$ cat src/rtl/io_map_pkg.sv
// I/O map shared by the CPU-side peripheral decoders.
// Each peripheral register is selected by one address bit inside the
// I/O window, which is enabled by IO_BASE_bit.
package io_map_pkg;

  // I/O window enable bit (0x0000_0100)
  localparam int IO_BASE_bit  = 8;

  // Register select bits inside the I/O window
  localparam int IO_LEDS_bit  = 2;   // 0x0000_0104
  localparam int IO_HEX_bit   = 3;   // 0x0000_0108
  localparam int IO_SW_bit    = 4;   // 0x0000_0110 switch state
  localparam int IO_SWEV_bit  = 5;   // 0x0000_0120 switch events
  localparam int IO_SWMSK_bit = 6;   // 0x0000_0140 switch irq mask

  // Field offsets shared by the event and mask registers
  localparam int RISE_LSB = 0;
  localparam int FALL_LSB = 16;

  // Which switch register drives the read mux
  typedef enum logic [1:0] {
    RSEL_NONE  = 2'd0,
    RSEL_STATE = 2'd1,
    RSEL_EVENT = 2'd2,
    RSEL_MASK  = 2'd3
  } rd_sel_e;

  // Lowest select bit wins when several are set on a read
  function automatic rd_sel_e pick_rd_sel(input logic sel_sw,
                                          input logic sel_ev,
                                          input logic sel_msk);
    rd_sel_e s;
    if (sel_sw)       s = RSEL_STATE;
    else if (sel_ev)  s = RSEL_EVENT;
    else if (sel_msk) s = RSEL_MASK;
    else              s = RSEL_NONE;
    return s;
  endfunction

endpackage

$ cat src/rtl/sw_debounce.sv
// Switch synchroniser and tick-sampled debouncer.
// A pin change is accepted into sw_state only after two consecutive tick
// samples agree. rise_set/fall_set pulse on the same clk that sw_state
// changes so the event flags can be set in step with it.
module sw_debounce #(
  parameter int N_SW            = 10,
  parameter int DEBOUNCE_CYCLES = 500000
) (
  input  logic            clk,
  input  logic            reset_n,
  input  logic [N_SW-1:0] sw_async,
  output logic [N_SW-1:0] sw_state,
  output logic [N_SW-1:0] rise_set,
  output logic [N_SW-1:0] fall_set
);

  localparam int             CW       = (DEBOUNCE_CYCLES > 1) ? $clog2(DEBOUNCE_CYCLES) : 1;
  localparam logic [CW-1:0]  CNT_LAST = CW'(DEBOUNCE_CYCLES - 1);

  logic [N_SW-1:0] sync1;
  logic [N_SW-1:0] sync2;
  logic [N_SW-1:0] sample;
  logic [N_SW-1:0] accept;
  logic [CW-1:0]   cnt;
  logic            tick;

  // Two-flop synchroniser per switch pin
  always_ff @(posedge clk or negedge reset_n) begin
    if (!reset_n) begin
      sync1 <= '0;
      sync2 <= '0;
    end else begin
      sync1 <= sw_async;
      sync2 <= sync1;
    end
  end

  // Free-running sample-tick counter, wraps at DEBOUNCE_CYCLES-1
  always_ff @(posedge clk or negedge reset_n) begin
    if (!reset_n) begin
      cnt <= '0;
    end else if (tick) begin
      cnt <= '0;
    end else begin
      cnt <= cnt + 1'b1;
    end
  end

  assign tick = (cnt == CNT_LAST);

  // A bit is accepted when this tick's sample matches the previous one
  // and differs from the debounced state
  assign accept   = tick ? (~(sync2 ^ sample) & (sync2 ^ sw_state)) : '0;
  assign rise_set = accept & sync2;
  assign fall_set = accept & ~sync2;

  // Sample register and debounced state, both advanced only on tick
  always_ff @(posedge clk or negedge reset_n) begin
    if (!reset_n) begin
      sample   <= '0;
      sw_state <= '0;
    end else if (tick) begin
      sample   <= sync2;
      sw_state <= (sw_state & ~accept) | (sync2 & accept);
    end
  end

endmodule

$ cat src/rtl/io_switch_port.sv
// Memory-mapped switch input responder on the CPU I/O bus.
// Registers: state (read-only), sticky rise/fall events (write-1-to-clear)
// and an irq mask. irq is the registered OR of masked events.
//
// Bus handshake: there is no valid/ready pair. A load or store is presented
// for one clk as addr (plus memwrite/writedata for a store); a store takes
// effect on that clk edge, and the read response appears on io_rdata one
// clk later, qualified by io_hit. Every access is accepted immediately.
module io_switch_port #(
  parameter int N_SW            = 10,
  parameter int DEBOUNCE_CYCLES = 500000,
  parameter int IO_SW_bit       = io_map_pkg::IO_SW_bit,
  parameter int IO_SWEV_bit     = io_map_pkg::IO_SWEV_bit,
  parameter int IO_SWMSK_bit    = io_map_pkg::IO_SWMSK_bit
) (
  input  logic            clk,
  input  logic            reset_n,
  input  logic [N_SW-1:0] sw_async,
  input  logic [31:0]     addr,
  input  logic [31:0]     writedata,
  input  logic            memwrite,
  output logic [31:0]     io_rdata,
  output logic            io_hit,
  output logic [N_SW-1:0] sw_state,
  output logic            irq
);

  import io_map_pkg::*;

  logic            is_io;
  logic            sel_sw;
  logic            sel_ev;
  logic            sel_msk;
  rd_sel_e         rd_sel;

  logic [N_SW-1:0] rise_set;
  logic [N_SW-1:0] fall_set;
  logic [N_SW-1:0] rise;
  logic [N_SW-1:0] fall;
  logic [N_SW-1:0] mask_lo;
  logic [N_SW-1:0] mask_hi;
  logic [N_SW-1:0] w1c_lo;
  logic [N_SW-1:0] w1c_hi;

  logic [31:0]     state_word;
  logic [31:0]     event_word;
  logic [31:0]     mask_word;
  logic [31:0]     rd_next;

  // Only some address and data bits are decoded
  wire unused_bits = ^{addr, writedata};

  sw_debounce #(
    .N_SW            (N_SW),
    .DEBOUNCE_CYCLES (DEBOUNCE_CYCLES)
  ) u_debounce (
    .clk      (clk),
    .reset_n  (reset_n),
    .sw_async (sw_async),
    .sw_state (sw_state),
    .rise_set (rise_set),
    .fall_set (fall_set)
  );

  // Address decode; writes act on every selected register
  assign is_io   = addr[IO_BASE_bit];
  assign sel_sw  = is_io & addr[IO_SW_bit];
  assign sel_ev  = is_io & addr[IO_SWEV_bit];
  assign sel_msk = is_io & addr[IO_SWMSK_bit];
  assign rd_sel  = pick_rd_sel(sel_sw, sel_ev, sel_msk);

  assign w1c_lo = (memwrite & sel_ev) ? writedata[RISE_LSB +: N_SW] : '0;
  assign w1c_hi = (memwrite & sel_ev) ? writedata[FALL_LSB +: N_SW] : '0;

  // Sticky event flags: a new edge wins over a same-clk clear
  always_ff @(posedge clk or negedge reset_n) begin
    if (!reset_n) begin
      rise <= '0;
      fall <= '0;
    end else begin
      rise <= (rise & ~w1c_lo) | rise_set;
      fall <= (fall & ~w1c_hi) | fall_set;
    end
  end

  // Interrupt mask, loaded whole on a store to the mask register
  always_ff @(posedge clk or negedge reset_n) begin
    if (!reset_n) begin
      mask_lo <= '0;
      mask_hi <= '0;
    end else if (memwrite & sel_msk) begin
      mask_lo <= writedata[RISE_LSB +: N_SW];
      mask_hi <= writedata[FALL_LSB +: N_SW];
    end
  end

  // Registered interrupt, follows flags and mask by one clk
  always_ff @(posedge clk or negedge reset_n) begin
    if (!reset_n) begin
      irq <= 1'b0;
    end else begin
      irq <= |((rise & mask_lo) | (fall & mask_hi));
    end
  end

  // Register images and read mux
  always_comb begin
    state_word                     = '0;
    state_word[N_SW-1:0]           = sw_state;
    event_word                     = '0;
    event_word[RISE_LSB +: N_SW]   = rise;
    event_word[FALL_LSB +: N_SW]   = fall;
    mask_word                      = '0;
    mask_word[RISE_LSB +: N_SW]    = mask_lo;
    mask_word[FALL_LSB +: N_SW]    = mask_hi;
    rd_next                        = '0;
    case (rd_sel)
      RSEL_STATE: rd_next = state_word;
      RSEL_EVENT: rd_next = event_word;
      RSEL_MASK:  rd_next = mask_word;
      default:    rd_next = '0;
    endcase
  end

  // One-clk read response, like a synchronous RAM
  always_ff @(posedge clk or negedge reset_n) begin
    if (!reset_n) begin
      io_rdata <= '0;
      io_hit   <= 1'b0;
    end else begin
      io_rdata <= rd_next;
      io_hit   <= sel_sw | sel_ev | sel_msk;
    end
  end

endmodule

$ cat config.mk
export PLATFORM = ihp-sg13g2
export DESIGN_NAME = io_switch_port
export DESIGN_NICKNAME = d
export VERILOG_FILES = /design/src/rtl/io_map_pkg.sv /design/src/rtl/sw_debounce.sv /design/src/rtl/io_switch_port.sv
export SDC_FILE = /design/constraint.sdc
export NUM_CORES = 1
export LEC_CHECK = 0
export BUFFER_PORTS_ARGS = -buffer_cell sg13g2_buf_4
export CAP_MARGIN = 10
export CORE_AREA = 18 18 145 148
export DETAILED_ROUTE_END_ITERATION = 8
export DIE_AREA = 0 0 163 166
export GPL_TIMING_DRIVEN = 0
export PLACE_DENSITY = 0.86
export SKIP_LAST_GASP = 1
export SYNTH_ARGS = -nofsm -noshare
export SYNTH_HDL_FRONTEND = slang
export SYNTH_SLANG_ARGS = --single-unit
export TNS_END_PERCENT = 30
$ cat constraint.sdc
create_clock -name clk -period 3.9 [get_ports clk]
set_input_delay 0.78 -clock clk [delete_from_list [all_inputs] [get_ports clk]]
set_output_delay 0.78 -clock clk [all_outputs]
set_load 0.01 [all_outputs]
==> parameters.txt, run 1 <==
Parameter                              Value

Worst setup path
  Required arrival time at the worst endpoint ... 4200 ps
  Worst path arrival time ... 2100 ps
  Nature of the critical path endpoint ... register
  Category of the worst setup path launch point ... register
  Class of the most critical setup path ... reg2reg
  Largest fanout of any net on the critical path ... 8

Placement
  Standard cell area after detailed placement ... 10470 um2
  HPWL after detailed placement ... 13.70 mm
  Port buffer count ... 68
  Dpl ws ... 2015 ps
  Gpl congestion ... 0.5132

Routing
  Routed wire length ... 19.01 mm
  Routed via count divided by cell count ... 6.639
  Number of design rule violations left after detail routing ... 0
  DRT iter0 DRCs ... 351
  Routed vias ... 4249
  First drt pass iteration count ... 5
  Avg WL per Cell ... 29.71 um
  Number of routed nets with antenna violations ... 0

Clocking
  CTS H-tree lvls ... 5
  CTS Hold Bufs ... 0
  Clock-pin slew on the worst setup and hold paths ... 30 ps
  Number of buffers created by CTS ... 49
  Resized cells post-CTS ... 0
  Setup Buffers After CTS ... 0
  Worst-Skew Late Latency ... 430 ps
  Clock Tree Root ... sg13g2_buf_4
  TritonCTS Sinks ... 121
  Maximum clock path buffer count ... 3
  CTS tree ... built

Global route
  Layer with the highest usage ... Metal2
  GR Metal2 Demand/Resource ... 25.46%
  Global-route wire length before repair ... 29.53 mm
  Pin count of the biggest net entering global routing ... 17
  Tot GR Track Use ... 9.517%
  Grt Metal4 use ... 1.290%
  Via count of the first global-routing pass ... 4271
  GR Overflow Total ... 0
  Metal3 track utilization from global routing ... 12.77%
  Antenna violations before repair ... 0

Finish
  Layout cell share with drive strength beyond 1 ... 19.53%
  Nets ... 712
  Biggest register ... io_rdata
  Commonest cells after routing, fill and taps aside ... sg13g2_dfrbpq_1 (121), sg13g2_buf_4 (105), sg13g2_nand2_1 (71), sg13g2_o21ai_1 (71), sg13g2_buf_1 (61)
  Most frequent standard cell in the layout excluding fill and tap cells ... sg13g2_dfrbpq_1
  Multi-input logic area ... 2731 um2
  Ant diodes ... 0
  Fillcell total ... 663
  Max reg flops ... 20
  Largest registers ranked by flip-flop count ... io_rdata: 20 flops, u_debounce.cnt: 19 flops
  Register area ... 5928 um2
  Area Growth Syn to Fin ... 24.42%
  Cell area after layout ... 11360 um2

Pwr
  Standby leakage power ... 406.1 nW
  Power density over the cells ... 253.5 nW/um2
  Worst-case vdd ir drop ... 5.162 mV

Worst hold path
  Class of the most critical hold timing path ... reg2reg

Run status
  Run status ... complete, but fails checks
  Violations in the final reports ... max-fanout violations

Run
  Max Cap Viol ... 0

Yosys
  Yosys warns ... 1
  Mapped Area ... 9130 um2
  Post-Synthesis Cells ... 468
  Most common flop cell mapped by yosys ... sg13g2_dfrbpq_1
  Number of library cell types mapped by synthesis ... 26
  Seq/Total Area, Yosys ... 64.93%
  Flip-flop and latch count after synthesis ... 121
  Syn_area_per_cell ... 19.51 um2

Timing
  Fin Clk Skew ... 14.39 ps
  Max-slew headroom at the worst pin ... 82.59%
  Setup-violating endpoint count in the final report ... 0
  Fraction of the cycle the final worst path needs ... 46.10%
  FMAX ... 0.5562 GHz
  Worst Tran Pin Value ... 436.5 ps
  Total count of hold-check failures in the final report ... 0
  Max Transition Viols Final ... 0
  Final critical-path setup slack ... 2102 ps
  Final hold slack ... 191.6 ps
  Final critical path time including I/O delays and setup ... 1798 ps
  Unrepaired setup endpoints after global routing ... no
  Setup TNS ... 0 ps
  Number of max-fanout violations in the final report ... 1

Floorplan
  Initial core utilization ... 56.06%
  FP Rows ... 34
  TAP cells ... 0
  Count of boundary I/O pins ... 121
  Horizontal die dimension ... 163 um
  Die outline area ... 27060 um2
  Placeable core area ... 16290 um2
  Die boundary height ... 166 um
[logic make-up after synthesis]
kind of cell | after synthesis | synth area share, %
buf+inv | 64 | 5.088
mux | 10 | 1.988
simple gates | 154 | 14.59
other cells | 1 | 0.07950
xor+xnor | 17 | 2.703
compound gates | 101 | 10.62
flops | 121 | 64.93
[per-stage QoR]
stage	power [W]	instances	util, %
5_1_grt	0.002950	640	69.75
2_1_floorplan	0.001823	479	-
4_1_cts	0.002871	640	69.75
6_report	0.002879	640	69.75
3_3_place_gp	0.001884	547	62.61
3_5_place_dp	0.001901	584	64.26
[worst max-delay path, cell delays in order, from the launching register on]
cell and delay (ps):
sg13g2_dfrbpq_1 220, sg13g2_nand4_1 330, sg13g2_or2_2 270, sg13g2_nor4_2 310, sg13g2_buf_8 160, sg13g2_buf_1 210
sg13g2_nand3_1 130, sg13g2_nand3_1 60
[final timing paths]
kind / startpoint / endpoint / slack [ps] / depth (start not counted)
worst min register to register: u_debounce.sync1[8] / u_debounce.sync2[8] / 190 / 0
worst max-delay path: u_debounce.cnt[0] / u_debounce.sw_state[6] / 2100 / 7
max in group asynchronous: reset_n / io_rdata[0] / 2400 / 5
worst max register to register: u_debounce.cnt[0] / u_debounce.sw_state[6] / 2100 / 7
worst min-delay path: u_debounce.sync1[8] / u_debounce.sync2[8] / 190 / 0
min in group asynchronous: reset_n / rise[3] / 870 / 3
[area by class of cell]
| class | count | share of cell area [%] |
|---|---|---|
| plain buffers | 30 | 2.460 |
| clock buffers | 49 | 7.539 |
| flip-flops and latches | 121 | 52.18 |
| repair buffers | 105 | 11.05 |
| clock inverters | 7 | 0.3354 |
| inverters | 34 | 1.629 |
| multi-input cells | 282 | 24.04 |
| tie cells | 12 | 0.7666 |
[synthesized netlist by cell type, types with 2 or more instances]
master | count | area share [%]
sg13g2_nor3_1 | 3 | 0.30
sg13g2_xor2_1 | 7 | 1.1
sg13g2_nand3b_1 | 10 | 1.4
sg13g2_nand2_1 | 71 | 5.6
sg13g2_mux2_1 | 10 | 2.0
sg13g2_o21ai_1 | 71 | 7.1
sg13g2_and4_1 | 2 | 0.32
sg13g2_nand4_1 | 5 | 0.60
sg13g2_dfrbpq_1 | 121 | 65
sg13g2_xnor2_1 | 10 | 1.6
sg13g2_nand3_1 | 28 | 2.8
sg13g2_nor2_1 | 21 | 1.7
sg13g2_buf_1 | 24 | 1.9
sg13g2_nor4_1 | 4 | 0.48
sg13g2_buf_4 | 4 | 0.64
sg13g2_buf_8 | 2 | 0.52
sg13g2_a22oi_1 | 30 | 3.6
sg13g2_nor2b_1 | 2 | 0.20
sg13g2_inv_1 | 34 | 2.0
sg13g2_or4_1 | 3 | 0.48
[where the power goes]
group	switching [W]	internal, W	total [W]
sequential	0.0000307	0.00174	0.00177
combinational	0.0000673	0.0000496	0.000117
clock	0.000374	0.000613	0.000987
[layer usage]
metal   vias up  wire, um
Metal1     2022         -
Metal2     1986      9908
Metal3      239      7371
Metal4        2      1716
Metal5        -        17
Power figures use the tool's default switching activity.
==> inputs of run 2 (changes only) <==
--- a/config.mk
+++ b/config.mk
@@ -5,13 +5,14 @@
 export SDC_FILE = /design/constraint.sdc
 export NUM_CORES = 1
 export LEC_CHECK = 0
+export ABC_AREA = 1
 export BUFFER_PORTS_ARGS = -buffer_cell sg13g2_buf_4
 export CAP_MARGIN = 10
-export CORE_AREA = 18 18 145 148
+export CORE_AREA = 18 18 156 159
 export DETAILED_ROUTE_END_ITERATION = 8
-export DIE_AREA = 0 0 163 166
+export DIE_AREA = 0 0 174 177
 export GPL_TIMING_DRIVEN = 0
-export PLACE_DENSITY = 0.86
+export PLACE_DENSITY = 0.76
 export SKIP_LAST_GASP = 1
 export SYNTH_ARGS = -nofsm -noshare
 export SYNTH_HDL_FRONTEND = slang
==> constraint.sdc (replaced) <==
create_clock -name clk -period 1.5 [get_ports clk]
set_input_delay 0.3 -clock clk [delete_from_list [all_inputs] [get_ports clk]]
set_output_delay 0.3 -clock clk [all_outputs]
set_load 0.01 [all_outputs]
==> parameters.txt, run 2 <==
Parameter                              Value

Timing
  Fraction of the cycle the final worst path needs ... 104.1% (+58 points)
  Worst Tran Pin Value ... 318.2 ps (-118.3 ps)
  Number of max-fanout violations in the final report ... 1 (unchanged)
  FMAX ... 0.6406 GHz (+15%)
  Max-slew headroom at the worst pin ... 87.31% (+4.7 points)
  Max Transition Viols Final ... 0 (unchanged)
  Setup TNS ... -92.35 ps (-92.35 ps)
  Fin Clk Skew ... 9.600 ps (-4.795 ps)
  Unrepaired setup endpoints after global routing ... yes
  Final critical-path setup slack ... -60.96 ps (-2163 ps)
  Total count of hold-check failures in the final report ... 0 (unchanged)
  Setup-violating endpoint count in the final report ... 3 (+3)
  Final critical path time including I/O delays and setup ... 1561 ps (-236.9 ps)
  Final hold slack ... 31.68 ps (-159.9 ps)

Worst setup path
  Minimum setup slack among reg-to-reg paths ... -60 ps (-2160 ps)
  Category of the worst setup path launch point ... register
  Launch point of the worst path ... u_debounce.cnt[1]
  Worst path arrival time ... 1790 ps (-310 ps)
  Source of the worst register-to-register timing path ... u_debounce.cnt[1]
  Largest fanout of any net on the critical path ... 6 (-2)
  Class of the most critical setup path ... reg2reg
  Nature of the critical path endpoint ... register
  Required arrival time at the worst endpoint ... 1730 ps (-2470 ps)

Yosys
  Most instantiated library cell after synthesis ... sg13g2_dfrbpq_1
  Most common flop cell mapped by yosys ... sg13g2_dfrbpq_1
  Simple-Gate Fraction of Synth Area ... 10.62% (-4.0 points)
  Mapped Area ... 8900 um2 (-2.5%)
  Seq/Total Area, Yosys ... 66.61% (+1.7 points)
  Flip-flop and latch count after synthesis ... 121 (unchanged)
  Leading cell types by count after synthesis ... sg13g2_dfrbpq_1 (121), sg13g2_o21ai_1 (82), sg13g2_inv_1 (76), sg13g2_nand2_1 (52), sg13g2_buf_1 (25)
  Number of library cell types mapped by synthesis ... 23 (-12%)
  Syn_area_per_cell ... 19.02 um2 (-2.5%)
  Post-Synthesis Cells ... 468 (unchanged)
  Complex-gate fraction of the synthesized area ... 12.22% (+1.6 points)
  Dominant combinational cell family by area after synthesis ... compound AO/OA/AOI/OAI gates
  XOR/XNOR share of the synthesized area ... 1.468% (-1.2 points)
  Yosys warns ... 1 (unchanged)
  Mux cell area share after synthesis ... 2.039% (+0.051 points)
  Dominant cells by area after synthesis ... sg13g2_dfrbpq_1 (67%), sg13g2_o21ai_1 (8.4%), sg13g2_inv_1 (4.6%)
  Area share of the leading cell type in the synthesized netlist ... 66.61% (+1.7 points)
  Cell type with the highest aggregate area in the netlist ... sg13g2_dfrbpq_1

Placement
  Placed cells ... 579 (-0.86%)
  Dpl ws ... -504.0 ps (-2519 ps)
  Port buffer count ... 68 (unchanged)
  Gpl congestion ... 0.5085 (-0.92%)
  HPWL after detailed placement ... 13.20 mm (-3.7%)

Clocking
  CTS H-tree lvls ... 5 (unchanged)
  Clock Tree Root ... sg13g2_buf_8
  TritonCTS Sinks ... 121 (unchanged)
  Maximum clock path buffer count ... 3 (unchanged)
  Clock-pin slew on the worst setup and hold paths ... 20 ps (about the same)
  CTS tree ... built
  Number of buffers created by CTS ... 49 (unchanged)
  Worst-Skew Late Latency ... 360 ps (-70 ps)

Global route
  Tot GR Track Use ... 8.412% (-1.1 points)
  GR Overflow Total ... 0 (unchanged)
  Via count of the first global-routing pass ... 4199 (-1.7%)
  Pin count of the biggest net entering global routing ... 17 (unchanged)
  Global-route wire length before repair ... 28.97 mm (-1.9%)
  Antenna violations before repair ... 0 (unchanged)

Routing
  Routed via count divided by cell count ... 6.103 (-8.1%)
  DRT iter0 DRCs ... 329 (-6.3%)
  Number of routed nets with antenna violations ... 0 (unchanged)
  Number of design rule violations left after detail routing ... 0 (unchanged)
  Avg WL per Cell ... 28.09 um (-5.4%)
  First drt pass iteration count ... 4 (-1)
  Routed vias ... 4089 (-3.8%)
  Routed wire length ... 18.82 mm (-1.0%)

Finish
  Max reg flops ... 20 (unchanged)
  Nets ... 742 (+4.2%)
  Final std cells w/o fill ... 670 (+4.7%)
  Commonest cells after routing, fill and taps aside ... sg13g2_dfrbpq_1 (118), sg13g2_o21ai_1 (82), sg13g2_buf_1 (82)
  Final core utilization ... 62.90% (-6.9 points)
  Largest registers ranked by flip-flop count ... io_rdata: 20 flops, u_debounce.cnt: 19 flops
  Layout cell share with drive strength beyond 1 ... 20.15% (+0.62 points)
  Area Growth Syn to Fin ... 36.17%
  Biggest register ... io_rdata
  Ant diodes ... 0 (unchanged)
  Most frequent standard cell in the layout excluding fill and tap cells ... sg13g2_dfrbpq_1

Run status
  Run status ... complete, but fails checks
  Violations in the final reports ... max-fanout violations, negative setup slack

Run
  Max Cap Viol ... 0 (unchanged)

Floorplan
  Die outline area ... 30800 um2 (+14%)
  TAP cells ... 0 (unchanged)
  Die boundary height ... 177 um (+6.6%)
  Initial core utilization ... 46.19% (-9.9 points)
  FP Rows ... 37 (+8.8%)
  Placeable core area ... 19270 um2 (+18%)
  Horizontal die dimension ... 174 um (+6.7%)
  Count of boundary I/O pins ... 121 (unchanged)

Pwr
  Worst-case vdd ir drop ... 5.653 mV (+9.5%)
  Power density over the cells ... 772.6 nW/um2 (+200%)
  Standby leakage power ... 563.8 nW (+39%)

Worst hold path
  Start point of the worst hold path ... sw_async[4]
  Class of the most critical hold timing path ... in2reg
[run 2: cell count changes in the layout (fill, tap and decap cells not counted), moves of 16 or more]
cell and delta:
sg13g2_buf_4 -36, sg13g2_inv_1 +40, sg13g2_buf_1 +21, sg13g2_nand2_1 -19
sg13g2_buf_8 +17, sg13g2_buf_16 +16
[run 2: final timing paths]
| kind | to | cells past startpoint |
|---|---|---|
| min | u_debounce.sync1[4] | 1 |
| max reg2reg | u_debounce.cnt[16] | 9 |
| min in group asynchronous | u_debounce.sample[9] | 3 |
| max | u_debounce.cnt[16] | 9 |
| max in group asynchronous | io_rdata[25] | 5 |
| min reg2reg | u_debounce.sync2[5] | 0 |
[run 2: area by class of cell]
| cell class | count | area (um2) |
|---|---|---|
| plain buffers | 25 | 205.0 |
| clock buffers | 49 | 1504 |
| clock inverters | 7 | 38.10 |
| fillers | 864 | 7149 |
| inverters | 76 | 417.3 |
| multi-input cells | 244 | 2371 |
| flip-flops and latches | 121 | 5933 |
| tie cells | 12 | 87.09 |
| repair buffers | 136 | 1562 |
[run 2: what timing repair did]
item / in CTS / in global routing
cloned: 0 / 0
endpoints found under the setup margin: 34 / 28
gates resized for setup: 8 / 8
hold buffers: 0 / 7
pin swaps: 9 / 11
setup buffers: 29 / 5
endpoints found under the hold margin: 0 / 7
[run 2: cell families (layout without fill, tap and decap cells)]
logic type / count (synthesis) / in the layout
flip-flops: 121 / 121
multiplexers: 10 / 10
AO/OA/AOI/OAI: 113 / 113
XOR/XNOR: 9 / 9
buffers and inverters: 102 / 293
AND/OR/NAND/NOR: 112 / 112
other: 1 / 12
[run 2: power breakdown]
group          internal [W]  switching (W)
Combinational      0.000153       0.000183
Sequential          0.00456      0.0000715
Clock               0.00317        0.00122
Total               0.00788        0.00148
[run 2: worst max-delay path, cell delays in order (launching register included)]
cell and delay, ps:
sg13g2_dfrbpq_2 180, sg13g2_nand2_2 60, sg13g2_nor3_2 130, sg13g2_nand4_1 170, sg13g2_nor3_2 130, sg13g2_nand4_1 180
sg13g2_nor3_2 210, sg13g2_nand4_1 200, sg13g2_nand2_1 110, sg13g2_nor2_2 60
[run 2: metrics by stage]
stage                     power (W)  cell area [um2]
final                      0.009362            12120
after global routing       0.009610            12120
after CTS                  0.009359            11980
after detailed placement   0.004981            10200
after global placement     0.004950             9967
after floorplan            0.004769             8979
[run 2: routing by layer]
layer / share of wire (%) / GRT usage (%) / wire length [um]
Metal5: 0 / 0 / 0
Metal4: 4.9 / 0.05978 / 923
Metal3: 43 / 12.75 / 8120
Metal2: 52 / 22.06 / 9778
==> inputs of run 3 (changes only) <==
--- a/config.mk
+++ b/config.mk
@@ -5,14 +5,13 @@
 export SDC_FILE = /design/constraint.sdc
 export NUM_CORES = 1
 export LEC_CHECK = 0
-export ABC_AREA = 1
+export ABC_AREA = 0
 export BUFFER_PORTS_ARGS = -buffer_cell sg13g2_buf_4
 export CAP_MARGIN = 10
-export CORE_AREA = 18 18 156 159
+export CORE_AREA = 18 18 171 174
 export DETAILED_ROUTE_END_ITERATION = 8
-export DIE_AREA = 0 0 174 177
+export DIE_AREA = 0 0 189 192
 export GPL_TIMING_DRIVEN = 0
-export PLACE_DENSITY = 0.76
 export SKIP_LAST_GASP = 1
 export SYNTH_ARGS = -nofsm -noshare
 export SYNTH_HDL_FRONTEND = slang
==> parameters.txt, run 3 (same netlist as run 1, synthesis figures left out) <==
Parameter                              Value

Worst setup path
  Category of the worst setup path launch point ... register
  Slowest cell delay on critical path ... 220 ps (about the same)
  Cell type group with the largest total delay on the critical path ... simple AND/OR/NAND/NOR gates
  Critical path's most frequent cell ... sg13g2_buf_4
  Nature of the critical path endpoint ... register
  Worst path arrival time ... 1690 ps (-100 ps)
  Buffers and inverters on the worst path ... 3 (+3)
  Critical-path cell list ... nand4_1 > or2_2 > or4_1 > buf_4 > buf_4 > buf_1 > o21ai_1
  Largest fanout of any net on the critical path ... 8 (+2)
  Cell with the largest stage delay on the worst path ... sg13g2_dfrbpq_1
  Required arrival time at the worst endpoint ... 1730 ps (about the same)
  Class of the most critical setup path ... reg2reg

Global route
  Via count of the first global-routing pass ... 4168 (-0.74%)
  Pin count of the biggest net entering global routing ... 17 (unchanged)
  Antenna violations before repair ... 0 (unchanged)
  GR Overflow Total ... 0 (unchanged)
  Tot GR Track Use ... 7.089% (-1.3 points)
  Global-route wire length before repair ... 29.06 mm (+0.32%)

Floorplan
  TAP cells ... 0 (unchanged)
  Placeable core area ... 23660 um2 (+23%)
  Initial core utilization ... 38.59% (-7.6 points)
  Count of boundary I/O pins ... 121 (unchanged)
  Die outline area ... 36290 um2 (+18%)
  Die boundary height ... 192 um (+8.5%)
  FP Rows ... 41 (+11%)
  Horizontal die dimension ... 189 um (+8.6%)

Timing
  Max Transition Viols Final ... 0 (unchanged)
  Final critical-path setup slack ... 34.76 ps (+95.72 ps)
  Max-slew headroom at the worst pin ... 89.29% (+2.0 points)
  Worst Tran Pin Value ... 268.5 ps (-49.68 ps)
  Setup TNS ... 0 ps (+92.35 ps)
  Total count of hold-check failures in the final report ... 0 (unchanged)
  Final critical path time including I/O delays and setup ... 1465 ps (-95.72 ps)
  Number of max-fanout violations in the final report ... 1 (unchanged)
  Final hold slack ... 25.41 ps (-6.271 ps)
  Setup-violating endpoint count in the final report ... 0 (-3)
  Fraction of the cycle the final worst path needs ... 97.68% (-6.4 points)
  Fin Clk Skew ... 4.750 ps (-4.850 ps)
  FMAX ... 0.6825 GHz (+6.5%)
  Unrepaired setup endpoints after global routing ... yes

Finish
  Largest registers ranked by flip-flop count ... io_rdata: 20 flops, u_debounce.cnt: 19 flops
  Biggest register ... io_rdata
  Multi-input logic area ... 2752 um2 (+16%)
  Final core utilization ... 51.36% (-12 points)
  Commonest cells after routing, fill and taps aside ... sg13g2_dfrbpq_1 (121), sg13g2_buf_4 (72), sg13g2_nand2_1 (71), sg13g2_o21ai_1 (71), sg13g2_buf_1 (59)
  Register area ... 5928 um2 (about the same)
  Final std cells w/o fill ... 648 (-3.3%)
  Fillcell total ... 1288 (+49%)
  Most frequent standard cell in the layout excluding fill and tap cells ... sg13g2_dfrbpq_1
  Ant diodes ... 0 (unchanged)
  Nets ... 720 (-3.0%)
  Area Growth Syn to Fin ... 33.07%
  Max reg flops ... 20 (unchanged)
  Layout cell share with drive strength beyond 1 ... 20.22% (+0.067 points)

Routing
  Metal4 routed WL ... 869 um (-5.9%)
  Number of design rule violations left after detail routing ... 0 (unchanged)
  Metal3 layer wire length in the routed design ... 8.074 mm (-0.57%)
  Sum of routed wire segments on Metal2 ... 9.675 mm (-1.1%)
  Avg WL per Cell ... 28.73 um (+2.3%)
  Number of routed nets with antenna violations ... 0 (unchanged)
  Routed vias ... 3998 (-2.2%)
  Routed via count divided by cell count ... 6.170 (+1.1%)
  DRT iter0 DRCs ... 195 (-41%)
  Routed wire length ... 18.62 mm (-1.1%)
  First drt pass iteration count ... 4 (unchanged)

Pwr
  Worst-case vdd ir drop ... 8.900 mV (+57%)
  Standby leakage power ... 818.9 nW (+45%)
  Power density over the cells ... 767.0 nW/um2 (-0.72%)

Placement
  Port buffer count ... 68 (unchanged)
  Placed cells ... 582 (+0.52%)
  Dpl ws ... -321.2 ps (+182.8 ps)
  HPWL after detailed placement ... 13.68 mm (+3.7%)
  Gpl congestion ... 0.5030 (-1.1%)

Run status
  Violations in the final reports ... max-fanout violations
  Run status ... complete, but fails checks

Clocking
  Clock-pin slew on the worst setup and hold paths ... 20 ps (about the same)
  Number of buffers created by CTS ... 49 (unchanged)
  CTS tree ... built
  Maximum clock path buffer count ... 3 (unchanged)
  TritonCTS Sinks ... 121 (unchanged)
  Worst-Skew Late Latency ... 360 ps (about the same)
  Clock Tree Root ... sg13g2_buf_8
  CTS H-tree lvls ... 5 (unchanged)

Worst hold path
  Class of the most critical hold timing path ... in2reg

Run
  Max Cap Viol ... 0 (unchanged)
==> run 3: changes by cell type in the layout (fill, tap and decap cells not counted), moves of 6 or more <==
cell             before  now
sg13g2_a21oi_1        6    0
sg13g2_a22oi_1       20   30
sg13g2_buf_1         82   59
sg13g2_inv_1         81   41
sg13g2_nand2_1       52   71
sg13g2_nand3_1       19   28
sg13g2_nand3b_1       0   10
sg13g2_nor2_1         7   21
sg13g2_nor3_1        14    3
sg13g2_o21ai_1       82   71
==> run 3: path summary, 6_finish.rpt <==
path	start	endpoint	slack (ps)	cells after the start
setup / recovery	u_debounce.cnt[1]	rise[5]	30	7
hold / removal	sw_async[6]	u_debounce.sync1[6]	30	1
setup reg to reg	u_debounce.cnt[1]	rise[5]	30	7
hold reg to reg	u_debounce.sync1[4]	u_debounce.sync2[4]	190	0
max in group asynchronous	reset_n	u_debounce.sync2[8]	490	5
min in group asynchronous	reset_n	u_debounce.sw_state[5]	320	2
==> run 3: area by class of cell <==
| type | count | share of cell area [%] |
|---|---|---|
| clock buffer | 49 | 12.38 |
| buffer | 30 | 2.300 |
| clock inverter | 7 | 0.3136 |
| inverter | 34 | 1.523 |
| multi-input combinational | 282 | 22.66 |
| timing repair buffer | 113 | 11.32 |
| sequential | 121 | 48.79 |
| tie | 12 | 0.7168 |
==> run 3: metrics by stage <==
step / total power [W] / instance area (um2)
floorplan: 0.004740 / 9210
global route: 0.009570 / 12150
detailed placement: 0.004937 / 10450
finish: 0.009318 / 12150
global placement: 0.004908 / 10200
CTS: 0.009346 / 12020
==> run 3: metal layers <==
metal	GRT usage, %	share of wire (%)
Metal4	0.5530	4.7
Metal3	10.87	43
Metal2	17.90	52
Metal5	0	0
==> run 3: timing repair <==
action | 4_1_cts | 5_1_grt
hold buffers | 0 | 6
setup endpoints to repair | 36 | 35
endpoints found under the hold margin | 0 | 6
pin swaps | 2 | 0
cloned | 0 | 0
setup buffers | 3 | 1
gates resized for setup | 1 | 4
==> run 3: power by group <==
| part | total, W | switching [W] | internal, W |
|---|---|---|---|
| clock | 0.00440 | 0.00123 | 0.00317 |
| combinational | 0.000299 | 0.000163 | 0.000136 |
| sequential | 0.00462 | 0.0000738 | 0.00455 |
| total | 0.00932 | 0.00147 | 0.00785 |
